==> config.mk <==
export PLATFORM = asap7
export DESIGN_NAME = hack_control_flat
export DESIGN_NICKNAME = d
export VERILOG_FILES = /design/src/rtl/hack_control_if.sv /design/src/rtl/hack_control.sv /design/src/flat_wrapper.sv
export SDC_FILE = /design/constraint.sdc
export NUM_CORES = 1
export LEC_CHECK = 0
export BUFFER_PORTS_ARGS = -buffer_cell BUFx3_ASAP7_75t_R
export CORE_ASPECT_RATIO = 0.6
export CORE_UTILIZATION = 50
export CORNER = WC
export CTS_BUF_LIST = BUFx8_ASAP7_75t_R
export DETAILED_ROUTE_END_ITERATION = 12
export GPL_ROUTABILITY_DRIVEN = 0
export PLACE_DENSITY = 0.76
export SYNTH_ARGS = -nofsm -noshare
export SYNTH_HDL_FRONTEND = slang
export SYNTH_SLANG_ARGS = --single-unit
export TNS_END_PERCENT = 20
==> constraint.sdc <==
# times in ps, capacitances in fF
create_clock -name clk -period 470 [get_ports clk]
set_clock_uncertainty 10 [all_clocks]
set_input_delay 94 -clock clk [delete_from_list [all_inputs] [get_ports clk]]
set_output_delay 94 -clock clk [all_outputs]
set_load 3 [all_outputs]
==> src/rtl/hack_control_if.sv <==
// Bus between the Hack control unit and its surroundings: instruction fetch,
// data memory and the ALU operand/result lines.
interface hack_control_if #(
  parameter int unsigned WIDTH = 16,
  parameter int unsigned AW    = 15
);
  logic [WIDTH-1:0] instruction;
  logic             instr_valid;
  logic             fetch;
  logic [AW-1:0]    pc;
  logic [WIDTH-1:0] inM;
  logic             mem_ready;
  logic [AW-1:0]    addressM;
  logic [WIDTH-1:0] outM;
  logic             writeM;
  logic [WIDTH-1:0] alu_x;
  logic [WIDTH-1:0] alu_y;
  logic [5:0]       alu_ctl;
  logic [WIDTH-1:0] alu_out;
  logic             alu_zr;
  logic             alu_ng;

  modport master (
    input  instruction, instr_valid, inM, mem_ready, alu_out, alu_zr, alu_ng,
    output fetch, pc, addressM, outM, writeM, alu_x, alu_y, alu_ctl
  );

  modport slave (
    output instruction, instr_valid, inM, mem_ready, alu_out, alu_zr, alu_ng,
    input  fetch, pc, addressM, outM, writeM, alu_x, alu_y, alu_ctl
  );
endinterface

==> src/rtl/hack_control.sv <==
// Hack CPU sequencer/decoder: fetches instructions, holds A/D/PC, drives the
// external ALU and resolves register writes, memory writes and jumps.
module hack_control #(
  parameter int unsigned WIDTH = 16,
  parameter int unsigned AW    = 15
) (
  input logic            clk,
  input logic            rst_n,
  hack_control_if.master bus
);

  typedef enum logic [1:0] {StFetch, StExec, StMemwr} state_e;

  state_e           state_q, state_d;
  logic [WIDTH-1:0] a_q, a_d;
  logic [WIDTH-1:0] d_q, d_d;
  logic [WIDTH-1:0] ir_q, ir_d;
  logic [WIDTH-1:0] outm_q, outm_d;
  logic [AW-1:0]    pc_q, pc_d;
  logic [AW-1:0]    addr_q, addr_d;
  logic             writem_q, writem_d;
  logic             taken;
  logic             unused_ir;

  // Bits 14:13 of a C-instruction carry no meaning.
  assign unused_ir = ^ir_q[14:13];

  assign taken = (ir_q[2] & bus.alu_ng) | (ir_q[1] & bus.alu_zr) |
                 (ir_q[0] & ~bus.alu_ng & ~bus.alu_zr);

  always_comb begin
    bus.fetch    = (state_q == StFetch);
    bus.pc       = pc_q;
    bus.outM     = outm_q;
    bus.writeM   = writem_q;
    bus.alu_x    = d_q;
    bus.alu_y    = ir_q[12] ? bus.inM : a_q;
    bus.alu_ctl  = ir_q[11:6];
    bus.addressM = (state_q == StMemwr) ? addr_q : a_q[AW-1:0];
  end

  always_comb begin
    state_d  = state_q;
    a_d      = a_q;
    d_d      = d_q;
    ir_d     = ir_q;
    outm_d   = outm_q;
    pc_d     = pc_q;
    addr_d   = addr_q;
    writem_d = writem_q;
    unique case (state_q)
      StFetch: begin
        if (bus.instr_valid) begin
          ir_d    = bus.instruction;
          state_d = StExec;
        end
      end
      StExec: begin
        state_d = StFetch;
        if (!ir_q[WIDTH-1]) begin
          a_d  = ir_q;
          pc_d = pc_q + AW'(1);
        end else begin
          if (ir_q[5]) a_d = bus.alu_out;
          if (ir_q[4]) d_d = bus.alu_out;
          // Jump target and write address use A as it was before this edge.
          pc_d = taken ? a_q[AW-1:0] : pc_q + AW'(1);
          if (ir_q[3]) begin
            outm_d   = bus.alu_out;
            addr_d   = a_q[AW-1:0];
            writem_d = 1'b1;
            state_d  = StMemwr;
          end
        end
      end
      StMemwr: begin
        if (bus.mem_ready) begin
          writem_d = 1'b0;
          state_d  = StFetch;
        end
      end
      default: state_d = StFetch;
    endcase
  end

  always_ff @(posedge clk or negedge rst_n) begin
    if (!rst_n) begin
      state_q  <= StFetch;
      a_q      <= '0;
      d_q      <= '0;
      ir_q     <= '0;
      outm_q   <= '0;
      pc_q     <= '0;
      addr_q   <= '0;
      writem_q <= 1'b0;
    end else begin
      state_q  <= state_d;
      a_q      <= a_d;
      d_q      <= d_d;
      ir_q     <= ir_d;
      outm_q   <= outm_d;
      pc_q     <= pc_d;
      addr_q   <= addr_d;
      writem_q <= writem_d;
    end
  end

endmodule

==> src/flat_wrapper.sv <==
// flat-port wrapper written by rule: the top's interface ports become plain ports
module hack_control_flat 
#(
  parameter int unsigned WIDTH = 16,
  parameter int unsigned AW    = 15
)
  (clk, rst_n, bus_instruction, bus_instr_valid, bus_inM, bus_mem_ready, bus_alu_out, bus_alu_zr, bus_alu_ng, bus_fetch, bus_pc, bus_addressM, bus_outM, bus_writeM, bus_alu_x, bus_alu_y, bus_alu_ctl);
  hack_control_if #(.WIDTH(WIDTH), .AW(AW)) bus_i ();
  input logic clk;
  input logic rst_n;
  input wire logic [$bits(bus_i.instruction)-1:0] bus_instruction;
  input wire logic [$bits(bus_i.instr_valid)-1:0] bus_instr_valid;
  input wire logic [$bits(bus_i.inM)-1:0] bus_inM;
  input wire logic [$bits(bus_i.mem_ready)-1:0] bus_mem_ready;
  input wire logic [$bits(bus_i.alu_out)-1:0] bus_alu_out;
  input wire logic [$bits(bus_i.alu_zr)-1:0] bus_alu_zr;
  input wire logic [$bits(bus_i.alu_ng)-1:0] bus_alu_ng;
  output wire logic [$bits(bus_i.fetch)-1:0] bus_fetch;
  output wire logic [$bits(bus_i.pc)-1:0] bus_pc;
  output wire logic [$bits(bus_i.addressM)-1:0] bus_addressM;
  output wire logic [$bits(bus_i.outM)-1:0] bus_outM;
  output wire logic [$bits(bus_i.writeM)-1:0] bus_writeM;
  output wire logic [$bits(bus_i.alu_x)-1:0] bus_alu_x;
  output wire logic [$bits(bus_i.alu_y)-1:0] bus_alu_y;
  output wire logic [$bits(bus_i.alu_ctl)-1:0] bus_alu_ctl;
  assign bus_i.instruction = bus_instruction;
  assign bus_i.instr_valid = bus_instr_valid;
  assign bus_i.inM = bus_inM;
  assign bus_i.mem_ready = bus_mem_ready;
  assign bus_i.alu_out = bus_alu_out;
  assign bus_i.alu_zr = bus_alu_zr;
  assign bus_i.alu_ng = bus_alu_ng;
  assign bus_fetch = bus_i.fetch;
  assign bus_pc = bus_i.pc;
  assign bus_addressM = bus_i.addressM;
  assign bus_outM = bus_i.outM;
  assign bus_writeM = bus_i.writeM;
  assign bus_alu_x = bus_i.alu_x;
  assign bus_alu_y = bus_i.alu_y;
  assign bus_alu_ctl = bus_i.alu_ctl;
  hack_control #(.WIDTH(WIDTH), .AW(AW)) u_core (.clk(clk), .rst_n(rst_n), .bus(bus_i));
endmodule
==> asap7_excerpts/config.mk <==
# Excerpt of asap7/config.mk
# A value set with ?= is a default, which the design's own settings replace.
export DONT_USE_CELLS          = *x1p*_ASAP7* *xp*_ASAP7*
export DONT_USE_CELLS          += SDF* ICG*
export IO_PLACER_H             ?= M4
export IO_PLACER_V             ?= M5
export MIN_ROUTING_LAYER       ?= M2
export MIN_CLK_ROUTING_LAYER   ?= M4
export MAX_ROUTING_LAYER       ?= M7
==> asap7_excerpts/tech.lef <==
# Excerpt of asap7/lef/asap7_tech_1x_201209.lef
LAYER M1
  TYPE ROUTING ;
  DIRECTION VERTICAL ;
  PITCH 0.036 ;
  WIDTH 0.018 ;
END M1
LAYER M2
  TYPE ROUTING ;
  DIRECTION HORIZONTAL ;
  WIDTH 0.018 ;
  PITCH 0.045 0.036 ;
END M2
LAYER M3
  TYPE ROUTING ;
  DIRECTION VERTICAL ;
  PITCH 0.036 ;
  WIDTH 0.018 ;
END M3
LAYER M4
  TYPE ROUTING ;
  DIRECTION HORIZONTAL ;
  PITCH 0.048 ;
  WIDTH 0.024 ;
END M4
LAYER M5
  TYPE ROUTING ;
  DIRECTION VERTICAL ;
  PITCH 0.048 ;
  WIDTH 0.024 ;
END M5
LAYER M6
  TYPE ROUTING ;
  DIRECTION HORIZONTAL ;
  PITCH 0.064 ;
  WIDTH 0.032 ;
END M6
LAYER M7
  TYPE ROUTING ;
  DIRECTION VERTICAL ;
  PITCH 0.064 ;
  WIDTH 0.032 ;
  TYPE ROUTING ;
  DIRECTION VERTICAL ;
END M7
# Excerpt of asap7/lef/asap7sc7p5t_28_R_1x_220121a.lef
SITE asap7sc7p5t
  CLASS CORE ;
  SIZE 0.054 BY 0.270 ;
END asap7sc7p5t
==> asap7_excerpts/setRC.tcl <==
# Excerpt of asap7/setRC.tcl
# kohm/um and fF/um, for estimates until the routed wires are extracted.
set_layer_rc -layer M2 -resistance 4.62311E-02 -capacitance 1.84542E-01
set_layer_rc -layer M3 -resistance 3.63251E-02 -capacitance 1.53955E-01
set_layer_rc -layer M4 -resistance 2.03083E-02 -capacitance 1.89434E-01
set_layer_rc -layer M5 -resistance 1.93005E-02 -capacitance 1.71593E-01
set_layer_rc -layer M6 -resistance 1.18619E-02 -capacitance 1.76146E-01
set_layer_rc -layer M7 -resistance 1.25311E-02 -capacitance 1.47030E-01
set_wire_rc -signal -resistance 3.23151E-02 -capacitance 1.73323E-01
set_wire_rc -clock -resistance 5.13971E-02 -capacitance 1.44549E-01
==> asap7_excerpts/cells.lib <==
/* Excerpt of the cell library that the flow read, with its values unchanged. Cells: for some kinds
   of gate, the type with the most instances after synthesis. It also covers part of the worst setup
   path after layout. Delay tables are given for some arcs of that path. Units and nominal
   conditions, the same in each file, are given once. Other cells, attributes and tables are
   omitted. */
/* asap7/lib/NLDM/asap7sc7p5t_AO_RVT_SS_nldm_211120.lib.gz */
library (asap7sc7p5t_AO_RVT_SS_nldm_211120) {
  delay_model : table_lookup;
  capacitive_load_unit (1,ff);
  leakage_power_unit : "1pW";
  time_unit : "1ps";
  voltage_unit : "1V";
  nom_temperature : 100;
  nom_voltage : 0.63;
  operating_conditions (PVT_0P63V_100C) {
    process : 1;
    temperature : 100;
    voltage : 0.63;
  }
  cell (AO21x1_ASAP7_75t_R) {
    area : 0.08748;
    leakage_power () {
      value : 1595.57;
    }
    pin (Y) {
      direction : output;
      function : "(A1 * A2) + (B)";
    }
    pin (A1) {
      direction : input;
      capacitance : 0.514506;
    }
    pin (A2) {
      direction : input;
      capacitance : 0.528252;
    }
    pin (B) {
      direction : input;
      capacitance : 0.529141;
    }
  }
}
/* asap7/lib/NLDM/asap7sc7p5t_INVBUF_RVT_SS_nldm_220122.lib.gz */
library (asap7sc7p5t_INVBUF_RVT_SS_nldm_211120) {
  lu_table_template (delay_template_7x7_x1) {
    variable_1 : input_net_transition;
    variable_2 : total_output_net_capacitance;
  }
  cell (INVx1_ASAP7_75t_R) {
    area : 0.04374;
    leakage_power () {
      value : 707.158;
    }
    pin (Y) {
      direction : output;
      function : "!A";
      timing () {
        related_pin : "A";
        timing_sense : negative_unate;
        timing_type : combinational;
        cell_rise (delay_template_7x7_x1) {
          index_1 ("5, 10, 20, 40, 80, 160, 320");
          index_2 ("0.72, 1.44, 2.88, 5.76, 11.52, 23.04, 46.08");
          values ( \
            "9.93603, 14.6233, 23.8787, 42.3144, 79.1168, 152.711, 299.817", \
            "11.7055, 16.4251, 25.6911, 44.1006, 80.8881, 154.471, 301.598", \
            "15.21, 20.0288, 29.3156, 47.7034, 84.4857, 158.116, 305.027", \
            "20.1677, 26.8262, 36.9058, 55.3468, 92.0173, 165.379, 312.396", \
            "26.7299, 36.0015, 49.924, 70.5385, 107.323, 180.453, 327.172", \
            "35.0102, 47.861, 67.3146, 96.2208, 137.845, 211.234, 357.597", \
            "45.5214, 63.2034, 89.6068, 130.32, 188.379, 272.288, 419.513" \
          );
        }
      }
    }
    pin (A) {
      direction : input;
      capacitance : 0.578766;
    }
  }
}
/* asap7/lib/NLDM/asap7sc7p5t_OA_RVT_SS_nldm_211120.lib.gz */
library (asap7sc7p5t_OA_RVT_SS_nldm_211120) {
  cell (OA21x2_ASAP7_75t_R) {
    area : 0.10206;
    leakage_power () {
      value : 2495.68;
    }
    pin (Y) {
      direction : output;
      function : "(A1 * B) + (A2 * B)";
    }
    pin (A1) {
      direction : input;
      capacitance : 0.513005;
    }
    pin (A2) {
      direction : input;
      capacitance : 0.542924;
    }
    pin (B) {
      direction : input;
      capacitance : 0.531608;
    }
  }
}
/* asap7/lib/NLDM/asap7sc7p5t_SEQ_RVT_SS_nldm_220123.lib */
library (asap7sc7p5t_SEQ_RVT_SS_nldm_220123) {
  lu_table_template (delay_template_7x7) {
    variable_1 : input_net_transition;
    variable_2 : total_output_net_capacitance;
  }
  cell (DFFASRHQNx1_ASAP7_75t_R) {
    area : 0.37908;
    leakage_power () {
      value : 4004.39;
    }
    pin (QN) {
      direction : output;
      function : "IQN";
      timing () {
        related_pin : "CLK";
        timing_sense : non_unate;
        timing_type : rising_edge;
        cell_fall (delay_template_7x7) {
          index_1 ("5, 10, 20, 40, 80, 160, 320");
          index_2 ("0.72, 1.44, 2.88, 5.76, 11.52, 23.04, 46.08");
          values ( \
            "80.3453, 89.6984, 103.894, 124.444, 157.11, 215.258, 327.35", \
            "82.1774, 91.5516, 105.75, 126.286, 158.988, 217.08, 329.112", \
            "85.879, 95.2297, 109.433, 129.978, 162.66, 220.817, 332.963", \
            "92.7843, 102.134, 116.347, 136.878, 169.595, 227.733, 339.94", \
            "103.8, 113.186, 127.4, 147.952, 180.674, 238.76, 350.848", \
            "119.48, 128.851, 143.06, 163.615, 196.357, 254.443, 366.515", \
            "141.763, 151.05, 165.217, 185.76, 218.484, 276.574, 388.898" \
          );
        }
      }
    }
    pin (CLK) {
      direction : input;
      capacitance : 0.433982;
    }
    pin (D) {
      direction : input;
      capacitance : 0.527811;
    }
    pin (RESETN) {
      direction : input;
      capacitance : 0.704025;
    }
    pin (SETN) {
      direction : input;
      capacitance : 1.02641;
    }
    ff (IQN,IQNN) {
      clear : "!SETN";
      clocked_on : "CLK";
      next_state : "!D";
      preset : "!RESETN";
    }
  }
}
/* asap7/lib/NLDM/asap7sc7p5t_SIMPLE_RVT_SS_nldm_211120.lib.gz */
library (asap7sc7p5t_SIMPLE_RVT_SS_nldm_211120) {
  cell (NAND2x1_ASAP7_75t_R) {
    area : 0.08748;
    leakage_power () {
      value : 1019.9;
    }
    pin (Y) {
      direction : output;
      function : "(!A) + (!B)";
    }
    pin (A) {
      direction : input;
      capacitance : 0.924899;
    }
    pin (B) {
      direction : input;
      capacitance : 0.924444;
    }
  }
}
# Cells and area after synthesis, for the excerpt's cell types
# synth_cells_by_type
cell_type,n,area_um2
DFFASRHQNx1,97,36.771
INVx1,79,3.455
AO21x1,75,6.561
OA21x2,54,5.511
NAND2x1,54,4.724
other types (23),204,19.304
all cells,563,76.326

# Cell delays on the worst setup path of the routed design
# Loads are pin plus wire capacitance. Wire resistance can move a delay away from a plain table lookup.
# layout_launch
kind,reg-to-output
launch_clock_arrival_ps,77.6
# layout_path_arcs
cell_type,arc,edge_in_out,input_wire_delay_ps,input_transition_ps,fanout,load_fF,arc_delay_ps,out_arrival_ps
DFFASRHQNx1,CLK->QN,rise->fall,0.0,28.4,3,3.53,116.7,194.2
INVx1,A->Y,fall->rise,0.8,67.9,3,4.67,58.1,253.1
AND2x2,B->Y,rise->rise,0.5,82.1,1,0.84,46.3,299.9
AO21x1,B->Y,rise->rise,0.1,16.5,1,0.65,23.3,323.2
BUFx3,A->Y,rise->rise,0.1,18.3,1,3.15,30.8,354.0
# layout_path_end
arrival_time_ps,354.3
required_ps,366.0
slack_ps,11.7

==> impl_metrics.tcl <==
set metrics [dict create \
    required_ps 366 \
    grt_pass1_vias 5547 \
    vias 6152 \
    endpoint_kind "output pin" \
    rsz0062_at_grt "no" \
    leakage_nw 959 \
    grt.busiest_layer "M2" \
    cts_num_sinks 97 \
    via_per_inst 7.06 \
    start_kind "flop" \
    power.share.switching 0.392 \
    cts_tree "built" \
    dieWidth_um 18.0 \
    seq_area_frac_synth 0.482 \
    final_cell_mix "BUFx3 (147), DFFASRHQNx1 (97), TIEHIx1 (97)" \
    path_max_fanout 3 \
    ys_async_sr_fraction 1.00 \
    clk_latency_ps 79 \
    max_slew.worst_pin.slew_ps 199 \
    numCtsBuffers 9 \
    die-area_um2 208 \
    core_area_um2 150 \
    std_cell_rows 35 \
    hold_path.class "in -> reg" \
    crit_type "reg -> out" \
    slowest_delay_ps 117 \
    synthCells 563 \
    clock_path_buffers 2 \
    cap_violations 0 \
    layout_commonest_cell "BUFx3" \
    n_fill_cell 831 \
    grtUsagem2 0.281 \
    grt_use_total 0.109 \
    tns_ps 0 \
    ios 140 \
    grt_max_degree 40 \
    fmax_mhz 2180 \
    postSynthAreaPerCell_um2 0.136 \
    postCtsSetupBuffers 0 \
    setup_viol 0 \
    wl_um 1870 \
    whs_ps 11.7 \
    yosys_warnings 1 \
    die_h_um 11.6 \
    cp.arrival_ps 354 \
    antennaDiodeCount 0 \
    clk_pin_slew_ps 29 \
    root_buffer "BUFx8" \
    maxSlewViolCount 0 \
    cpMaxStageDelayCell "DFFASRHQNx1" \
    grt_overflow 0 \
    syn-cell-area_um2 76.3 \
    wl_per_cell_um 2.14 \
    finalNetCount 850 \
    first_iter_violations 107 \
    hpwl_um 1420 \
    antenna_left 0 \
    crit_buf_inv 2 \
    ys_seq_elements 97 \
    p_seq_frac 0.355 \
    pwr-share-clk 0.116 \
    ir_worst_vdd_mv 3.49 \
    gr-usage-m3 0.188 \
    power_density_nw_per_um2 11100 \
    grt_pass1_wl_um 2900 \
    path_cells "INVx1 > AND2x2 > AO21x1 > BUFx3" \
    fin_crit_ps 458 \
    layout-drive-gt1-share 0.380 \
    numPortBuffers 139 \
    path_delay_family "flip-flops" \
    start_util 0.509 \
    status "completed" \
    htreeDepth 3 \
    finalCritPeriodShare 0.975 \
    area_growth_pct 26.4 \
    dr.pass1.iters 3 \
    netSwitchingPower_w 0.000420 \
    synthFlopType "DFFASRHQNx1" \
    p_int_w 0.000651 \
    combPwrFrac 0.529 \
    ys_types 28 \
    hold_violations 0 \
    drc 0 \
    use_m4 0.0417 \
    relSlewSlack 0.377 \
]
-- metrics by stage --
step,utilization,cell area [um^2],std cells,worst slack [ps],total power [W]
floorplan,-,80.5,659,-19.9,0.000765
global placement,0.626,94.0,855,28.6,0.000942
detailed placement,0.626,94.0,855,21.6,0.000947
CTS,0.642,96.4,871,0.148,0.00107
global route,0.643,96.4,871,2.74,0.00111
finish,0.643,96.4,871,11.7,0.00107
-- worst reg2reg max path, stage by stage, from the launching register on --
cell and delay [ps]:
DFFASRHQNx1 112, NOR3x1 38, AO221x1 77, AND2x2 62, OR5x2 86, OA211x2 59
-- worst paths after layout --
path                              startpoint            endpoint  slack, ps  cells after the start
max in group asynchronous              rst_n      u_core.a_q[12]        287                      2
setup / recovery               u_core.a_q[6]        bus_alu_y[6]         12                      4
hold / removal                 bus_mem_ready   u_core.state_q[1]         12                      2
setup reg to reg              u_core.ir_q[0]   u_core.bus.pc[12]         18                      5
min in group asynchronous              rst_n  u_core.bus.outM[3]         30                      1
hold reg to reg            u_core.bus.pc[13]   u_core.bus.pc[13]         81                      1
-- logic make-up (layout without fill, tap and decap cells) --
kind of cell	Yosys count	in the layout	share of synthesized area
other	1	97	0.000573
DFF	97	97	0.482
AOI/OAI and AO/OA	177	177	0.236
and+or+nand+nor	161	161	0.189
buffers and inverters	127	269	0.0930
-- what timing repair did --
action                                  4_1_cts  5_1_grt
hold buffers                                  0        0
resized for setup                             3        5
endpoints found under the setup margin       16       30
-- state kept, by name, indices dropped and copies added, names as in the netlist --
name,count
u_core.bus.alu_x,16
u_core.bus.outM,16
u_core.state_q,2
u_core.a_q,16
u_core.bus.pc,15
u_core.bus.writeM,1
u_core.addr_q,15
u_core.ir_q,16
-- area by class of cell --
type / count / area (um^2) / area share
tap: 70 / 2.04 / 0.0212
tie: 97 / 4.24 / 0.0440
sequential: 97 / 36.8 / 0.381
clock buffer: 9 / 1.57 / 0.0163
timing repair buffer: 174 / 15.2 / 0.157
multi-input combinational: 338 / 32.4 / 0.336
clock inverter: 7 / 0.744 / 0.00771
inverter: 79 / 3.48 / 0.0361
-- cell usage after synthesis, types with 2 or more instances --
master | instances | area (um^2)
DFFASRHQNx1 | 97 | 36.8
INVx1 | 79 | 3.46
AO21x1 | 75 | 6.56
NAND2x1 | 54 | 4.72
OA21x2 | 54 | 5.51
BUFx2 | 46 | 3.35
AND2x2 | 45 | 3.94
AOI21x1 | 20 | 2.33
AND3x1 | 19 | 1.66
NOR2x1 | 18 | 1.57
OR3x1 | 11 | 0.962
OAI21x1 | 7 | 0.816
AO32x1 | 6 | 0.700
OR4x1 | 6 | 0.612
OA211x2 | 5 | 0.583
AOI22x1 | 4 | 0.583
AO221x1 | 2 | 0.292
BUFx6f | 2 | 0.292
OA22x2 | 2 | 0.292
OR2x2 | 2 | 0.175
OR4x2 | 2 | 0.233
-- power by group through the flow --
stage          clock network, W  registers, W  logic, W
2_1_floorplan                 0      0.000381  0.000384
3_3_place_gp                  0      0.000382  0.000560
3_5_place_dp                  0      0.000383  0.000564
4_1_cts                0.000125      0.000380  0.000567
5_1_grt                0.000131      0.000386  0.000591
6_report               0.000124      0.000381  0.000567
-- layer usage --
metal  vias to the layer above  wire length, um
M2                        3309              699
M7                           -                0
M6                           0                0
M3                         558              805
M5                           0               70
M4                          90              292
M1                        2195                -
(Power assumes the default switching activity.)
